File: src/rtl/uart_report_time.sv
// Purpose: serialises a 19-byte "YY-MM-DD HH:MM:SS\r\n" time report onto an 8N1 UART line.
// Latency: request in cycle N -> start bit on uart_tx in cycle N+1; report lasts 190*BAUD_DIV cycles.
// Backpressure: requests while busy fold into one pending flag; that report starts the cycle after done.
// Ports: clk/rst (sync, active-high); time_now/date_now BCD inputs; report_req/auto_en request sources;
//        uart_tx serial line (idle high); busy covers the whole report; done pulses once after the last stop bit.
module uart_report_time #(
    parameter int CLK_FREQ = 50_000_000,
    parameter int BAUD     = 115200
) (
    input  logic        clk,
    input  logic        rst,
    input  logic [23:0] time_now,
    input  logic [31:0] date_now,
    input  logic        report_req,
    input  logic        auto_en,
    output logic        uart_tx,
    output logic        busy,
    output logic        done
);

    localparam int BAUD_DIV = CLK_FREQ / BAUD;
    localparam int CNT_W    = (BAUD_DIV > 2) ? $clog2(BAUD_DIV) : 1;
    localparam logic [CNT_W-1:0] CNT_LAST  = CNT_W'(BAUD_DIV - 1);
    localparam logic [4:0]       LAST_BYTE = 5'd18;

    typedef enum logic [1:0] {IDLE, START, DATA, STOP} state_t;

    // BCD digit to ASCII; anything that is not a decimal digit shows as '?'.
    function automatic logic [7:0] nib_ascii(input logic [3:0] n);
        return (n > 4'd9) ? 8'h3F : {4'h3, n};
    endfunction

    // Character at position idx of the report; d holds {year, month, day}.
    function automatic logic [7:0] report_char(input logic [4:0]  idx,
                                               input logic [23:0] t,
                                               input logic [23:0] d);
        logic [7:0] c;
        case (idx)
            5'd0:    c = nib_ascii(d[23:20]);
            5'd1:    c = nib_ascii(d[19:16]);
            5'd2:    c = 8'h2D;
            5'd3:    c = nib_ascii(d[15:12]);
            5'd4:    c = nib_ascii(d[11:8]);
            5'd5:    c = 8'h2D;
            5'd6:    c = nib_ascii(d[7:4]);
            5'd7:    c = nib_ascii(d[3:0]);
            5'd8:    c = 8'h20;
            5'd9:    c = nib_ascii(t[23:20]);
            5'd10:   c = nib_ascii(t[19:16]);
            5'd11:   c = 8'h3A;
            5'd12:   c = nib_ascii(t[15:12]);
            5'd13:   c = nib_ascii(t[11:8]);
            5'd14:   c = 8'h3A;
            5'd15:   c = nib_ascii(t[7:4]);
            5'd16:   c = nib_ascii(t[3:0]);
            5'd17:   c = 8'h0D;
            default: c = 8'h0A;
        endcase
        return c;
    endfunction

    state_t           state_q, state_d;
    logic [CNT_W-1:0] baud_q, baud_d;
    logic [2:0]       bit_q, bit_d;
    logic [4:0]       byte_q, byte_d;
    logic             pending_q, pending_d;
    logic [7:0]       prev_sec_q, prev_sec_d;
    logic [23:0]      snap_time_q, snap_time_d;
    logic [23:0]      snap_date_q, snap_date_d;
    logic             tx_q, tx_d;
    logic             busy_q, busy_d;
    logic             done_q, done_d;

    logic             req;
    logic             bit_end;
    logic [2:0]       bit_nx;
    logic [7:0]       cur_byte;

    // The weekday field is not part of the report.
    logic unused_weekday;
    assign unused_weekday = ^date_now[7:0];

    assign req      = report_req | (auto_en & (time_now[7:0] != prev_sec_q));
    assign bit_end  = (baud_q == CNT_LAST);
    assign bit_nx   = bit_q + 3'd1;
    assign cur_byte = report_char(byte_q, snap_time_q, snap_date_q);

    always_comb begin
        state_d     = state_q;
        baud_d      = baud_q;
        bit_d       = bit_q;
        byte_d      = byte_q;
        pending_d   = pending_q;
        snap_time_d = snap_time_q;
        snap_date_d = snap_date_q;
        tx_d        = tx_q;
        busy_d      = busy_q;
        done_d      = 1'b0;
        // Tracked every cycle so that raising auto_en never sees a stale second.
        prev_sec_d  = time_now[7:0];

        // Outside IDLE a request can only be remembered; repeats merge into one.
        if (state_q != IDLE && req) begin
            pending_d = 1'b1;
        end

        case (state_q)
            IDLE: begin
                // Also covers the done cycle, so a request there is never lost.
                if (req || pending_q) begin
                    state_d     = START;
                    tx_d        = 1'b0;
                    busy_d      = 1'b1;
                    baud_d      = '0;
                    bit_d       = '0;
                    byte_d      = '0;
                    pending_d   = 1'b0;
                    snap_time_d = time_now;
                    snap_date_d = date_now[31:8];
                end
            end
            START: begin
                if (bit_end) begin
                    baud_d  = '0;
                    state_d = DATA;
                    tx_d    = cur_byte[0];
                end else begin
                    baud_d = baud_q + CNT_W'(1);
                end
            end
            DATA: begin
                if (bit_end) begin
                    baud_d = '0;
                    if (bit_q == 3'd7) begin
                        state_d = STOP;
                        bit_d   = '0;
                        tx_d    = 1'b1;
                    end else begin
                        bit_d = bit_nx;
                        tx_d  = cur_byte[bit_nx];
                    end
                end else begin
                    baud_d = baud_q + CNT_W'(1);
                end
            end
            STOP: begin
                if (bit_end) begin
                    baud_d = '0;
                    if (byte_q < LAST_BYTE) begin
                        byte_d  = byte_q + 5'd1;
                        state_d = START;
                        tx_d    = 1'b0;
                    end else begin
                        byte_d  = '0;
                        state_d = IDLE;
                        busy_d  = 1'b0;
                        done_d  = 1'b1;
                    end
                end else begin
                    baud_d = baud_q + CNT_W'(1);
                end
            end
        endcase
    end

    always_ff @(posedge clk) begin
        if (rst) begin
            state_q     <= IDLE;
            baud_q      <= '0;
            bit_q       <= '0;
            byte_q      <= '0;
            pending_q   <= 1'b0;
            prev_sec_q  <= time_now[7:0];
            snap_time_q <= '0;
            snap_date_q <= '0;
            tx_q        <= 1'b1;
            busy_q      <= 1'b0;
            done_q      <= 1'b0;
        end else begin
            state_q     <= state_d;
            baud_q      <= baud_d;
            bit_q       <= bit_d;
            byte_q      <= byte_d;
            pending_q   <= pending_d;
            prev_sec_q  <= prev_sec_d;
            snap_time_q <= snap_time_d;
            snap_date_q <= snap_date_d;
            tx_q        <= tx_d;
            busy_q      <= busy_d;
            done_q      <= done_d;
        end
    end

    assign uart_tx = tx_q;
    assign busy    = busy_q;
    assign done    = done_q;

endmodule

File: config.mk
export PLATFORM = ihp-sg13g2
export DESIGN_NAME = uart_report_time
export DESIGN_NICKNAME = d
export VERILOG_FILES = /design/src/rtl/uart_report_time.sv
export SDC_FILE = /design/constraint.sdc
export NUM_CORES = 1
export LEC_CHECK = 0
export ABC_AREA = 1
export BUFFER_PORTS_ARGS = -buffer_cell sg13g2_buf_2
export CAP_MARGIN = 5
export CORE_ASPECT_RATIO = 1.75
export CORE_MARGIN = 25
export CORE_UTILIZATION = 59
export CTS_CLUSTER_SIZE = 6
export DETAILED_ROUTE_END_ITERATION = 10
export PLACE_DENSITY = 0.83
export SYNTH_ARGS = -nofsm -noshare
export SYNTH_HDL_FRONTEND = slang
export SYNTH_SLANG_ARGS = --single-unit
File: constraint.sdc
create_clock -name clk -period 1.81 [get_ports clk]
set_clock_uncertainty 0.2 [all_clocks]
set_input_delay 0.0905 -clock clk [delete_from_list [all_inputs] [get_ports clk]]
set_output_delay 0.0905 -clock clk [all_outputs]
set_load 0.02 [all_outputs]
File: ihp-sg13g2_excerpts/config.mk
# Excerpt of ihp-sg13g2/config.mk
# The design's config.mk overrides what is set with ?=.
export DONT_USE_CELLS += \
sg13g2_lgcp_1 \
sg13g2_sighold \
sg13g2_slgcp_1 \
sg13g2_dfrbp_2
export IO_PLACER_V ?= Metal2
export IO_PLACER_H ?= Metal3
export MIN_ROUTING_LAYER    ?= Metal2
export MAX_ROUTING_LAYER    ?= Metal5
File: ihp-sg13g2_excerpts/tech.lef
# Excerpt of ihp-sg13g2/lef/sg13g2_tech.lef
LAYER Metal2
  TYPE ROUTING ;
  DIRECTION VERTICAL ;
  PITCH 0.48 ;
  WIDTH 0.20 ;
END Metal2
LAYER Metal3
  TYPE ROUTING ;
  DIRECTION HORIZONTAL ;
  PITCH 0.42 ;
  WIDTH 0.20 ;
END Metal3
LAYER Metal4
  TYPE ROUTING ;
  DIRECTION VERTICAL ;
  PITCH 0.48 ;
  WIDTH 0.20 ;
END Metal4
LAYER Metal5
  TYPE ROUTING ;
  DIRECTION HORIZONTAL ;
  PITCH 0.42 ;
  WIDTH 0.20 ;
END Metal5
# Excerpt of ihp-sg13g2/lef/sg13g2_stdcell.lef
SITE CoreSite
  CLASS CORE ;
  SIZE 0.48 BY 3.78 ;
END CoreSite
File: ihp-sg13g2_excerpts/setRC.tcl
# Excerpt of ihp-sg13g2/setRC.tcl
# Resistance in kohm and capacitance in pF, per um of wire. Final timing uses extracted values instead.
set_layer_rc -layer Metal2 -resistance 2.53519E-03 -capacitance 1.69121E-04
set_layer_rc -layer Metal3 -resistance 1.54329E-03 -capacitance 1.82832E-04
set_layer_rc -layer Metal4 -resistance 6.31424E-04 -capacitance 1.66454E-04
set_layer_rc -layer Metal5 -resistance 6.84051E-04 -capacitance 8.57431E-05
set_wire_rc -signal -resistance 2.07259E-03 -capacitance 1.73072E-04
set_wire_rc -clock -resistance 2.48603E-03 -capacitance 1.44812E-04
File: ihp-sg13g2_excerpts/cells.lib
/* An excerpt, not the whole library; the values are those that the flow read. It holds, for a
   selection of cell families, the type with the most total area after synthesis of run 1. It also
   covers part of the worst setup path after synthesis of run 1. Delay tables are given for some
   arcs of that path, cut to the rows and columns near its slews and loads. The other tables are
   samples, cut to their first index points. Other cells, attributes and tables are omitted. */
/* ihp-sg13g2/lib/sg13g2_stdcell_typ_1p20V_25C.lib */
library (sg13g2_stdcell_typ_1p20V_25C) {
  delay_model : table_lookup;
  capacitive_load_unit (1,pf);
  leakage_power_unit : "1pW";
  time_unit : "1ns";
  voltage_unit : "1V";
  input_threshold_pct_fall : 50;
  input_threshold_pct_rise : 50;
  nom_temperature : 25;
  nom_voltage : 1.2;
  output_threshold_pct_fall : 50;
  output_threshold_pct_rise : 50;
  slew_lower_threshold_pct_fall : 20;
  slew_lower_threshold_pct_rise : 20;
  slew_upper_threshold_pct_fall : 80;
  slew_upper_threshold_pct_rise : 80;
  operating_conditions (sg13g2_stdcell_typ_1p20V_25C) {
    process : 1;
    temperature : 25;
    voltage : 1.2;
  }
  power_lut_template (POWER_7x7ds1) {
    variable_1 : input_transition_time;
    variable_2 : total_output_net_capacitance;
  }
  lu_table_template (TIMING_DELAY_7x7ds1) {
    variable_1 : input_net_transition;
    variable_2 : total_output_net_capacitance;
  }
  power_lut_template (passive_POWER_7x1ds1) {
    variable_1 : input_transition_time;
  }
  cell (sg13g2_a21oi_1) {
    area : 9.072;
    cell_leakage_power : 114.477;
    pin (Y) {
      direction : "output";
      function : "!((A1*A2)+B1)";
      internal_power () {
        related_pin : "B1";
        rise_power (POWER_7x7ds1) {
          index_1 ("0.0186, 0.0966");
          index_2 ("0.001, 0.0234, 0.039");
          values ( \
            "0.00220478, 0.00264468, 0.0026041", \
            "0.00214634, 0.00240001, 0.00244723" \
          );
        }
      }
    }
    pin (A1) {
      direction : "input";
      capacitance : 0.00301392;
      rise_capacitance : 0.00298592;
      fall_capacitance : 0.00304192;
    }
    pin (A2) {
      direction : "input";
      capacitance : 0.00304949;
      rise_capacitance : 0.00309582;
      fall_capacitance : 0.00300316;
    }
    pin (B1) {
      direction : "input";
      capacitance : 0.00287829;
      rise_capacitance : 0.0029488;
      fall_capacitance : 0.00280779;
    }
  }
  cell (sg13g2_a21oi_2) {
    area : 14.5152;
    pin (Y) {
      direction : "output";
      function : "!((A1*A2)+B1)";
      timing () {
        related_pin : "A1";
        timing_sense : negative_unate;
        timing_type : combinational;
        cell_fall (TIMING_DELAY_7x7ds1) {
          index_1 ("0.0966, 0.174");
          index_2 ("0.001, 0.0468");
          values ( \
            "0.0637239, 0.17566", \
            "0.0806653, 0.212489" \
          );
        }
      }
    }
    pin (A1) {
      direction : "input";
      capacitance : 0.00581304;
      rise_capacitance : 0.00575811;
      fall_capacitance : 0.00586796;
    }
    pin (A2) {
      direction : "input";
      capacitance : 0.00608028;
      rise_capacitance : 0.00617136;
      fall_capacitance : 0.0059892;
    }
    pin (B1) {
      direction : "input";
      capacitance : 0.00564011;
      rise_capacitance : 0.00578165;
      fall_capacitance : 0.00549856;
    }
  }
  cell (sg13g2_buf_16) {
    area : 45.36;
    pin (X) {
      direction : "output";
      function : "A";
      timing () {
        related_pin : "A";
        timing_sense : positive_unate;
        timing_type : combinational;
        cell_fall (TIMING_DELAY_7x7ds1) {
          index_1 ("0.0186, 0.0966");
          index_2 ("0.001, 0.3744");
          values ( \
            "0.0631229, 0.12956", \
            "0.100157, 0.167888" \
          );
        }
      }
    }
    pin (A) {
      direction : "input";
      capacitance : 0.0170499;
      rise_capacitance : 0.0173358;
      fall_capacitance : 0.016764;
    }
  }
  cell (sg13g2_dfrbpq_1) {
    area : 48.9888;
    cell_leakage_power : 510.516;
    pin (Q) {
      direction : "output";
      function : "IQ";
    }
    pin (CLK) {
      direction : "input";
      capacitance : 0.00276968;
      rise_capacitance : 0.00296935;
      fall_capacitance : 0.00253673;
      internal_power () {
        rise_power (passive_POWER_7x1ds1) {
          index_1 ("0.0186, 0.0966, 0.174");
          values ( \
            "0.0110468, 0.0106605, 0.0106869" \
          );
        }
      }
    }
    pin (D) {
      direction : "input";
      capacitance : 0.00141962;
      rise_capacitance : 0.00140953;
      fall_capacitance : 0.00142972;
    }
    pin (RESET_B) {
      direction : "input";
      capacitance : 0.00508666;
      rise_capacitance : 0.00509659;
      fall_capacitance : 0.00507838;
    }
    ff (IQ,IQN) {
      clear : "RESET_B'";
      clocked_on : "CLK";
      next_state : "D";
    }
  }
  cell (sg13g2_nand2_1) {
    area : 7.2576;
    cell_leakage_power : 81.2456;
    pin (Y) {
      direction : "output";
      function : "!(A*B)";
    }
    pin (A) {
      direction : "input";
      capacitance : 0.00288593;
      rise_capacitance : 0.00292764;
      fall_capacitance : 0.00284422;
    }
    pin (B) {
      direction : "input";
      capacitance : 0.00297812;
      rise_capacitance : 0.00309603;
      fall_capacitance : 0.0028602;
    }
  }
  cell (sg13g2_nand2_2) {
    area : 10.8864;
    pin (Y) {
      direction : "output";
      function : "!(A*B)";
      timing () {
        related_pin : "A";
        timing_sense : negative_unate;
        timing_type : combinational;
        cell_fall (TIMING_DELAY_7x7ds1) {
          index_1 ("0.0186, 0.0966");
          index_2 ("0.001, 0.0468, 0.078");
          values ( \
            "0.027759, 0.128487, 0.194985", \
            "0.0486642, 0.169885, 0.237191" \
          );
        }
      }
    }
    pin (A) {
      direction : "input";
      capacitance : 0.00559162;
      rise_capacitance : 0.00568422;
      fall_capacitance : 0.00549903;
    }
    pin (B) {
      direction : "input";
      capacitance : 0.00571313;
      rise_capacitance : 0.00595231;
      fall_capacitance : 0.00547395;
    }
  }
  cell (sg13g2_nor2_1) {
    area : 7.2576;
    pin (Y) {
      direction : "output";
      function : "!(A+B)";
      timing () {
        related_pin : "B";
        timing_sense : negative_unate;
        timing_type : combinational;
        cell_rise (TIMING_DELAY_7x7ds1) {
          index_1 ("0.0186, 0.0966");
          index_2 ("0.001, 0.0234");
          values ( \
            "0.0354437, 0.167884", \
            "0.0583183, 0.203188" \
          );
        }
      }
    }
    pin (A) {
      direction : "input";
      capacitance : 0.00304068;
      rise_capacitance : 0.00301218;
      fall_capacitance : 0.00306918;
    }
    pin (B) {
      direction : "input";
      capacitance : 0.00291906;
      rise_capacitance : 0.00299277;
      fall_capacitance : 0.00284534;
    }
  }
  cell (sg13g2_o21ai_1) {
    area : 9.072;
    cell_leakage_power : 126.64;
    pin (Y) {
      direction : "output";
      function : "!((A1+A2)*B1)";
    }
    pin (A1) {
      direction : "input";
      capacitance : 0.00337155;
      rise_capacitance : 0.00346418;
      fall_capacitance : 0.00327892;
    }
    pin (A2) {
      direction : "input";
      capacitance : 0.0033406;
      rise_capacitance : 0.00352754;
      fall_capacitance : 0.00315366;
    }
    pin (B1) {
      direction : "input";
      capacitance : 0.00320963;
      rise_capacitance : 0.00329962;
      fall_capacitance : 0.00311964;
    }
  }
}
-- Use of the excerpt's cells after synthesis of run 1
- cells by type (cell type ; number ; total area (um2)):
    dfrbpq_1 ; 79 ; 3870.1
    a21oi_1 ; 94 ; 852.8
    o21ai_1 ; 69 ; 626.0
    nand2_1 ; 69 ; 500.8
    nor2_1 ; 63 ; 457.2
    nand2_2 ; 17 ; 185.1
    buf_16 ; 2 ; 90.7
    a21oi_2 ; 1 ; 14.5
    other types (25) ; 197 ; 1732.6
    total ; 591 ; 8329.7

-- Cell delays on the worst setup path before layout of run 1
Ideal clock, no wire load.
- kind: register to register
- launch clock arrival: 0.0000 ns
- arcs (cell type ; arc ; transitions ; slew at the input (ns) ; load capacitance (pF) ; cell delay (ns)):
    dfrbpq_1 ; CLK -> Q ; rise -> fall ; 0.0000 ; 0.0168 ; 0.1839
    buf_16 ; A -> X ; fall -> fall ; 0.0597 ; 0.0317 ; 0.0882
    nor2_2 ; A -> Y ; fall -> rise ; 0.0233 ; 0.0323 ; 0.1340
    a21oi_2 ; A1 -> Y ; rise -> fall ; 0.1521 ; 0.0108 ; 0.1029
    nand2b_1 ; A_N -> Y ; fall -> fall ; 0.0723 ; 0.0058 ; 0.1056
    nor3_2 ; A -> Y ; fall -> rise ; 0.0518 ; 0.0027 ; 0.0882
    nor2b_2 ; B_N -> Y ; rise -> rise ; 0.0589 ; 0.0058 ; 0.1125
    nor2b_2 ; A -> Y ; rise -> fall ; 0.0522 ; 0.0028 ; 0.0311
    nor2_1 ; B -> Y ; fall -> rise ; 0.0228 ; 0.0057 ; 0.0645
    nand2_2 ; A -> Y ; rise -> fall ; 0.0657 ; 0.0055 ; 0.0515
    nand2_2 ; A -> Y ; fall -> rise ; 0.0376 ; 0.0057 ; 0.0323
    nand2_2 ; A -> Y ; rise -> fall ; 0.0378 ; 0.0055 ; 0.0433
    nand2_2 ; A -> Y ; fall -> rise ; 0.0350 ; 0.0057 ; 0.0316
    nand2_2 ; A -> Y ; rise -> fall ; 0.0318 ; 0.0055 ; 0.0416
    nand2_2 ; A -> Y ; fall -> rise ; 0.0315 ; 0.0057 ; 0.0307
    nand2_2 ; A -> Y ; rise -> fall ; 0.0267 ; 0.0014 ; 0.0309
- arrival time: 1.1726 ns
- required time: 1.4908 ns
- path slack: 0.3182 ns

==> results.yml, run 1 <==
synthesis:
  synth_top_area_frac: 0.4646
  synth_cells: 591
  yosysTopAreaCell: "dfrbpq_1"
  synth_cell_type_count: 33
  ys_seq_area_frac: 0.4646
  synth_area_leaders: "dfrbpq_1, a21oi_1, o21ai_1"
  avgSynthCellArea_um2: 14.09
  ys_ff_latch: 79
  yosysWarnings: 1
  syn_area_um2: 8330
cts:
  clockBufferDepth: 2
  clk_pin_slew_ns: 0.03
  cts_tree: "done"
  cts_max_level: 4
  numCtsBuffers: 17
  clock-root-buffer: "buf_8"
  worstSkewPairLatency_ns: 0.30
  cts.sinks: 79
floorplanning:
  start_util: 0.6020
  die_h_um: 207.2
  tapCellCount: 0
  io_pins: 63
  die_w_um: 139.8
  design.die.area_um2: 28970
  rows: 41
  core_area_um2: 13840
setup_path:
  ff2ff_path_depth: 14
  cp-end-kind: "flip-flop"
  r2r-end: "uart_tx"
  crit_end: "uart_tx"
  worstPathRequired_ns: 1.79
  arrival_ns: 1.68
  critPathMaxFanout: 8
  critical_path_class: "reg -> reg"
  ff2ff_setup_slack_ns: 0.11
  cp-start-kind: "flip-flop"
  crit_path_start: "byte_q[2]"
  r2r_start: "byte_q[2]"
sta:
  drv_fanout: 1
  fmax_mhz: 589.9
  rsz0062_at_grt: "false"
  final.setup.tns_ns: 0
  timing.final.crit_share: 0.9366
  finalCriticalPeriod_ns: 1.695
  finalSetupViolCount: 0
  hold_viol_final: 0
  fin_hold_ws_ns: 0.08046
  worstMarginPinSlew_ns: 0.2490
  slew_headroom: 0.9007
  drv_slew: 0
run_status:
  status: "finished with violations"
  violations: "fanout limit"
layout:
  final_cells: 807
  syn2layout_area_growth_pct: 31.74
  final_common_cell: "a21oi_1"
  utilization: 0.7931
  drive_gt1_frac: 0.1623
  final_cell_mix: "a21oi_1, tiehi, dfrbpq_1"
  antenna_cells: 0
  finalNetCount: 868
routing:
  dr_wl_metal4_um: 1752
  vias_per_cell: 5.767
  wl_metal3_um: 5546
  routedWlPerCell_um: 22.17
  route.vias.total: 4654
  wirelength_um: 17890
  dr.pass1.iters: 4
  drt_iter0_drc: 303
  antenna_left: 0
  routedLengthmetal2_um: 10560
  drc: 0
placed_design:
  placedCellCount: 735
  place_hpwl_um: 12820
  gp_congestion: 0.5178
  io_buffers: 54
pwr:
  worst_ir_drop_vdd_mv: 9.259
  power.density_nw_per_um2: 628.6
  p_leak_nw: 264.4
global_routing:
  grt_pass1_wl_um: 27670
  grt_pass1_vias: 4295
  gr-usage-all-layers: 0.08707
  grt-ovfl-total: 0
  antenna_found_initial: 0
  grt_max_degree: 17
flow_run:
  maxCapViolCount: 0
hold_path:
  hold_path_class: "in -> reg"
## through the flow
step	area, um^2	worst slack, ns	power, mW
after floorplan	8896	0.3182	4.461
after global placement	9337	0.1522	4.806
after detailed placement	9337	0.1244	4.886
after CTS	10940	0.09584	6.860
after global routing	10970	0.01157	7.224
final	10970	0.1147	6.898
## cells by family after synthesis
group | count (synthesis) | share of synthesized area
flops | 79 | 0.4646
other cells | 1 | 0.0008713
buf+inv | 108 | 0.09911
simple gates | 221 | 0.2270
xor+xnor | 11 | 0.01917
compound gates | 171 | 0.1893
## registers in the layout (all words and copies together), names as in the netlist, 2 cells and up
register / count
snap_date_q: 24
snap_time_q: 24
baud_q: 9
prev_sec_q: 8
byte_q: 5
bit_q: 3
state_q: 2
## how the worst min path moves through the flow
stage                start            end  slack, ns  depth (start not counted)
3_5_place_dp   time_now[6]  prev_sec_q[6]      0.003                          1
3_3_place_gp   time_now[1]  prev_sec_q[1]      0.002                          1
2_1_floorplan  time_now[0]  prev_sec_q[0]      -0.08                          0
6_report       time_now[3]  prev_sec_q[3]       0.08                          2
4_1_cts        time_now[4]  prev_sec_q[4]       0.06                          2
5_1_grt        time_now[1]  prev_sec_q[1]       0.07                          2
## routing by layer
| metal | GRT usage | vias to the layer above | share of wire |
|---|---|---|---|
| Metal1 | - | 2337 | - |
| Metal3 | 0.09242 | 260 | 0.31 |
| Metal5 | 0 | - | 0.0017 |
| Metal2 | 0.2686 | 2053 | 0.59 |
| Metal4 | 0.01181 | 4 | 0.098 |
## where the power goes
group          switching [mW]  total [mW]  internal [mW]
registers               0.248        3.27           3.02
logic                    1.08        1.74          0.662
clock network           0.561        1.88           1.32
## timing repair
| action | in CTS | in global routing |
|---|---|---|
| resized for setup | 0 | 6 |
| setup buffers | 0 | 2 |
| setup endpoints to repair | 0 | 19 |
| hold buffers | 52 | 0 |
| endpoints found under the hold margin | 70 | 0 |
## worst max-delay path, cell delays in order, from the launching register on
cell	delay [ns]
dfrbpq_1	0.24
nor2_2	0.20
a21oi_2	0.14
nand2b_1	0.12
nor3_2	0.12
nor2b_2	0.14
nor2b_2	0.04
nor2_1	0.07
nand2_2	0.06
nand2_2	0.04
nand2_2	0.05
nand2_2	0.04
nand2_2	0.05
nand2_2	0.03
nand2_2	0.04
## cells in the mapped netlist
cell	number
a21oi_2	1
nand3b_1	2
buf_1	7
xnor2_1	7
nand2_1	69
nor2b_2	3
a221oi_1	2
xor2_1	4
buf_2	10
nand2b_1	14
o21ai_1	69
nand4_1	3
dfrbpq_1	79
nor2_1	63
buf_8	3
nor3_1	10
buf_16	2
tiehi	1
and3_1	3
inv_4	1
nor3_2	4
inv_2	5
a22oi_1	5
nand2b_2	1
nand2_2	17
nor2_2	13
nor2b_1	4
buf_4	3
a21oi_1	94
nand3_1	14
inv_8	1
inv_1	76
nor4_1	1
## final cells by class
type	count	area, um^2
flip-flops and latches	79	3872
multi-input cells	403	3638
fillers	576	2863
repair buffers	145	1657
clock buffers	17	749.3
tie cells	79	573.4
inverters	83	479.0
clock inverters	1	5.443
Power figures use the tool's default switching activity.
==> run 2: changes to the inputs <==
--- a/config.mk
+++ b/config.mk
@@ -10,10 +10,10 @@
 export CAP_MARGIN = 5
 export CORE_ASPECT_RATIO = 1.75
 export CORE_MARGIN = 25
-export CORE_UTILIZATION = 59
+export CORE_UTILIZATION = 53
 export CTS_CLUSTER_SIZE = 6
 export DETAILED_ROUTE_END_ITERATION = 10
-export PLACE_DENSITY = 0.83
+export PLACE_DENSITY = 0.78
 export SYNTH_ARGS = -nofsm -noshare
 export SYNTH_HDL_FRONTEND = slang
 export SYNTH_SLANG_ARGS = --single-unit
==> constraint.sdc (replaced) <==
create_clock -name clk -period 1.55 [get_ports clk]
set_clock_uncertainty 0.2 [all_clocks]
set_input_delay 0.0775 -clock clk [delete_from_list [all_inputs] [get_ports clk]]
set_output_delay 0.0775 -clock clk [all_outputs]
set_load 0.02 [all_outputs]
==> run 2 against run 1 <==
  * The flow finishes with violations (fanout limit, setup timing)
  * Total power grew 33%
  * Via count increased by 6.0%
  * Worst hold slack got worse by 0.013 ns
  * Sequential share of layout area down 3.1 points
  * Combinational power rose by 80%
  * Critical path depth increased by 1
  * Register-to-register slack worse by 0.18 ns
  * Critical path type unchanged
  * Die area increased by 7.9%
  * Flip-flop and latch count unchanged
  * Final cell count increased by 7.9%
==> results.yml, run 2 (synthesis gave the netlist of run 1 again) <==
layout:
  final_common_cell: "a21oi_1"
  reg.largest.list: "snap_date_q: 24 flops, snap_time_q: 24 flops, baud_q: 9 flops"
  finalNetCount: 932
  antenna_cells: 0
  final_cell_mix: "a21oi_1, tiehi, inv_1"
  n_fill_cell: 611
  drive_gt1_frac: 0.2124
  syn2layout_area_growth_pct: 44.65
  utilization: 0.7880
cts:
  clk_pin_slew_ns: 0.03
  cts_max_level: 4
  numCtsBuffers: 17
  worstSkewPairLatency_ns: 0.30
  cts.sinks: 79
  clock-root-buffer: "buf_8"
  clockBufferDepth: 2
  cts_tree: "done"
pwr:
  p_leak_nw: 313.0
  power.density_nw_per_um2: 760.1
  power_mw: 9.159
  worst_ir_drop_vdd_mv: 11.14
floorplanning:
  tapCellCount: 0
  die_w_um: 144.8
  design.die.area_um2: 31250
  die_h_um: 215.8
  rows: 43
  core_area_um2: 15290
  io_pins: 63
  start_util: 0.5447
setup_path:
  max_stage_delay_ns: 0.21
  critical_path_class: "reg -> reg"
  crit_path_frequent_cell: "nand2_2"
  cp-end-kind: "flip-flop"
  crit_chain: "nor2_2 -> nand3_1 -> nor2_2 -> a21oi_1 -> nand2_1 -> nor2_1 -> nand3_1 -> nand2_1 -> nand2_2 -> nand2_2 -> nand2_2 -> nand2_2 -> nand2_2 -> nand2_2 -> nand2_2"
  arrival_ns: 1.59
  critPathMaxFanout: 6
  cp-start-kind: "flip-flop"
  critPathSlowestCell: "dfrbpq_2"
  worstPathRequired_ns: 1.53
sta:
  hold_viol_final: 0
  timing.final.crit_share: 1.043
  fmax_mhz: 618.8
  finalCriticalPeriod_ns: 1.616
  worst_slack_ns: -0.06595
  finalSetupViolCount: 1
  rsz0062_at_grt: "true"
  drv_slew: 0
  worstMarginPinSlew_ns: 0.2604
  drv_fanout: 1
  slew_headroom: 0.8961
routing:
  drc: 0
  routedWlPerCell_um: 22.70
  drt_iter0_drc: 447
  antenna_left: 0
  dr.pass1.iters: 5
  wirelength_um: 19780
  route.vias.total: 4935
  vias_per_cell: 5.666
placed_design:
  io_buffers: 54
  place_hpwl_um: 13420
  gp_congestion: 0.4910
global_routing:
  grt-ovfl-total: 0
  antenna_found_initial: 0
  grt_pass1_wl_um: 29150
  gr-usage-all-layers: 0.08297
  grt_max_degree: 17
  grt_pass1_vias: 4531
flow_run:
  maxCapViolCount: 0
run_status:
  status: "finished with violations"
  violations: "fanout limit, setup timing"
hold_path:
  hold_path_class: "in -> reg"
[run 2: worst paths after layout]
path | to | cells after the start | slack (ns) | from
min | prev_sec_q[0] | 2 | 0.07 | time_now[0]
max | uart_tx | 15 | -0.07 | byte_q[2]
min reg2reg | snap_date_q[20] | 2 | 0.09 | snap_date_q[20]
max reg2reg | uart_tx | 15 | -0.07 | byte_q[2]
[run 2: what timing repair did]
action	CTS	global route
resized for setup	13	53
setup buffers	2	22
setup endpoints to repair	2	56
hold endpoints to repair	69	0
hold buffers	51	0
pin swaps	6	21
[run 2: metal layers]
layer | routed length, um | up-vias | part of all wire | GRT usage
Metal2 | 11880 | 2248 | 0.60 | 0.2553
Metal3 | 6484 | 222 | 0.33 | 0.09545
Metal4 | 1415 | 0 | 0.072 | 0.003581
Metal1 | - | 2465 | - | -
Metal5 | 0 | - | 0 | 0
[run 2: area by class of cell]
cell class	instances	area, um^2	share of cell area
sequential	79	3883	0.3222
multi-input combinational	403	3749	0.3111
timing repair buffer	209	2598	0.2156
clock buffer	17	749.3	0.06219
tie	79	573.4	0.04758
inverter	83	491.7	0.04081
clock inverter	1	5.443	0.0004517
[run 2: stage by stage]
step	TNS, ns	setup WS (ns)	hold slack [ns]	std cells	area [um^2]
5_1_grt	-1.021	-0.1495	0.06374	871	12050
3_3_place_gp	-0.05766	-0.05766	-0.01039	778	9830
2_1_floorplan	0	0.05816	-0.09027	669	8896
6_report	-0.06595	-0.06595	0.06791	871	12050
3_5_place_dp	-0.07179	-0.07179	-0.008085	778	9830
4_1_cts	-0.03585	-0.03585	0.05344	849	11480
[run 2: worst max-delay path, delay by kind of cell, from the launching register on]
kind            cells  cell delay, ns
simple gates       14            1.04
flops               1            0.21
compound gates      1            0.07
[run 2: where the power goes]
part | total (mW) | internal [mW] | switching, mW
Combinational | 3.13 | 1.61 | 1.52
Sequential | 3.84 | 3.54 | 0.302
Clock | 2.19 | 1.54 | 0.647
Total | 9.16 | 6.69 | 2.47
==> run 3: changes to the inputs <==
--- a/config.mk
+++ b/config.mk
@@ -10,10 +10,10 @@
 export CAP_MARGIN = 5
 export CORE_ASPECT_RATIO = 1.75
 export CORE_MARGIN = 25
-export CORE_UTILIZATION = 53
+export CORE_UTILIZATION = 59
 export CTS_CLUSTER_SIZE = 6
 export DETAILED_ROUTE_END_ITERATION = 10
-export PLACE_DENSITY = 0.78
+export PLACE_DENSITY = 0.83
 export SYNTH_ARGS = -nofsm -noshare
 export SYNTH_HDL_FRONTEND = slang
 export SYNTH_SLANG_ARGS = --single-unit
==> constraint.sdc (replaced) <==
create_clock -name clk -period 1.8 [get_ports clk]
set_clock_uncertainty 0.2 [all_clocks]
set_input_delay 0.09 -clock clk [delete_from_list [all_inputs] [get_ports clk]]
set_output_delay 0.09 -clock clk [all_outputs]
set_load 0.02 [all_outputs]
==> run 3 against run 2 <==
  * The run ends with fanout limit unresolved
  * Cell area down 8.4%
  * Clock power down 14%
  * Fmax down 4.2%
  * Largest power group unchanged
==> results.yml, run 3 (synthesis gave the netlist of run 1 again) <==
run_status:
  status: "finished with violations"
  violations: "fanout limit"
setup_path:
  arrival_ns: 1.66
  crit_path_frequent_cell: "nand2_2"
  critical_path_class: "reg -> reg"
  path_buf_inv: 2
  worstPathRequired_ns: 1.78
  cp-start-kind: "flip-flop"
  ff2ff_setup_slack_ns: 0.11
  r2r_start: "byte_q[0]"
  ff2ff_path_depth: 18
  critPathSlowestCell: "dfrbpq_1"
  max_stage_delay_ns: 0.25
  crit_chain: "buf_4 -> nor2_1 -> nand2_1 -> nand2_1 -> nand2_1 -> inv_1 -> nor2_1 -> nand2_1 -> nor2_1 -> nand3_1 -> nand2_1 -> nand2_2 -> nand2_2 -> nand2_2 -> nand2_2 -> nand2_2 -> nand2_2 -> nand2_2"
  critPathTopFamily: "simple AND/OR/NAND/NOR gates"
  cp-end-kind: "flip-flop"
  critPathMaxFanout: 5
  r2r-end: "uart_tx"
sta:
  final.setup.tns_ns: 0
  slew_headroom: 0.9013
  hold_viol_final: 0
  fmax_mhz: 593.1
  drv_slew: 0
  worstMarginPinSlew_ns: 0.2474
  timing.final.crit_share: 0.9367
  drv_fanout: 1
  rsz0062_at_grt: "false"
  finalCriticalPeriod_ns: 1.686
  finalSetupViolCount: 0
hold_path:
  min_delay_worst_endpoint: "prev_sec_q[6]"
  hold_path_class: "in -> reg"
  holdPathStages: 2
  min_from: "time_now[6]"
layout:
  reg.largest.list: "snap_date_q: 24 flops, snap_time_q: 24 flops, baud_q: 9 flops"
  final_cell_mix: "a21oi_1, tiehi, dfrbpq_1"
  syn2layout_area_growth_pct: 32.52
  finalNetCount: 866
  final_common_cell: "a21oi_1"
  antenna_cells: 0
  n_fill_cell: 564
  utilization: 0.7978
  drive_gt1_frac: 0.1752
global_routing:
  grt_max_degree: 17
  antenna_found_initial: 0
  gr-usage-all-layers: 0.08916
  grt-ovfl-total: 0
  grt_pass1_vias: 4428
  grt_pass1_wl_um: 28630
cts:
  cts.sinks: 79
  clockBufferDepth: 2
  cts_tree: "done"
  cts_max_level: 4
  clock-root-buffer: "buf_8"
  clk_pin_slew_ns: 0.03
  numCtsBuffers: 17
  worstSkewPairLatency_ns: 0.30
routing:
  routedLengthmetal2_um: 10810
  antenna_left: 0
  drc: 0
  dr.pass1.iters: 5
  route.vias.total: 4630
  dr_wl_metal4_um: 1619
  drt_iter0_drc: 339
  wirelength_um: 18090
  routedWlPerCell_um: 22.48
  vias_per_cell: 5.752
  wl_metal3_um: 5661
flow_run:
  maxCapViolCount: 0
pwr:
  p_leak_nw: 259.2
  power.density_nw_per_um2: 636.1
  worst_ir_drop_vdd_mv: 6.636
  power_mw: 7.022
floorplanning:
  core_area_um2: 13840
  die_h_um: 207.2
  die_w_um: 139.8
  io_pins: 63
  design.die.area_um2: 28970
  start_util: 0.6020
  rows: 41
  tapCellCount: 0
placed_design:
  gp_congestion: 0.5231
  place_hpwl_um: 12980
  io_buffers: 54
[run 3: changes by cell type in the layout (fill, tap and decap cells not counted), sizes merged]
| cell | change |
|---|---|
| buf | -67 |
| dlygate4sd3 | +1 |
[run 3: through the flow]
stage / area, um^2 / hold WS, ns / std cells / worst slack, ns
global route: 11040 / 0.06159 / 805 / 0.0004128
floorplan: 8896 / -0.07777 / 669 / 0.3082
global placement: 9310 / 0.0007049 / 732 / 0.1545
finish: 11040 / 0.07834 / 805 / 0.1139
CTS: 10910 / 0.06321 / 802 / 0.06097
detailed placement: 9310 / 0.001570 / 732 / 0.1023
[run 3: what timing repair did]
action | in CTS | in global routing
hold endpoints to repair | 65 | 0
endpoints found under the setup margin | 0 | 55
resized for setup | 0 | 26
hold buffers | 52 | 0
setup buffers | 0 | 3
[run 3: area by class of cell]
| class | instances | area, um^2 | area share |
|---|---|---|---|
| inverter | 83 | 480.8 | 0.04356 |
| multi-input combinational | 403 | 3654 | 0.3310 |
| timing repair buffer | 143 | 1704 | 0.1543 |
| clock buffer | 17 | 749.3 | 0.06788 |
| sequential | 79 | 3872 | 0.3508 |
| tie | 79 | 573.4 | 0.05194 |
| clock inverter | 1 | 5.443 | 0.0004931 |
[run 3: worst max-delay path by stage]
stage | start | to | slack, ns | cells past startpoint
finish | byte_q[0] | uart_tx | 0.11 | 18
global route | time_now[5] | snap_time_q[19] | 0.0004 | 13
CTS | time_now[3] | snap_time_q[2] | 0.06 | 13
detailed placement | byte_q[0] | uart_tx | 0.10 | 18
global placement | time_now[5] | snap_time_q[9] | 0.15 | 12
floorplan | byte_q[2] | uart_tx | 0.31 | 15
[run 3: layer usage]
metal | GRT usage | share of wire | vias to the layer above
Metal5 | 0 | 0 | -
Metal4 | 0.007278 | 0.089 | 0
Metal3 | 0.09924 | 0.31 | 234
Metal2 | 0.2738 | 0.60 | 2065
Metal1 | - | - | 2331
[run 3: where the power goes]
| group | internal, mW | switching [mW] | total, mW |
|---|---|---|---|
| sequential | 3.04 | 0.251 | 3.29 |
| combinational | 0.732 | 1.11 | 1.84 |
| clock | 1.33 | 0.561 | 1.89 |
| total | 5.10 | 1.92 | 7.02 |
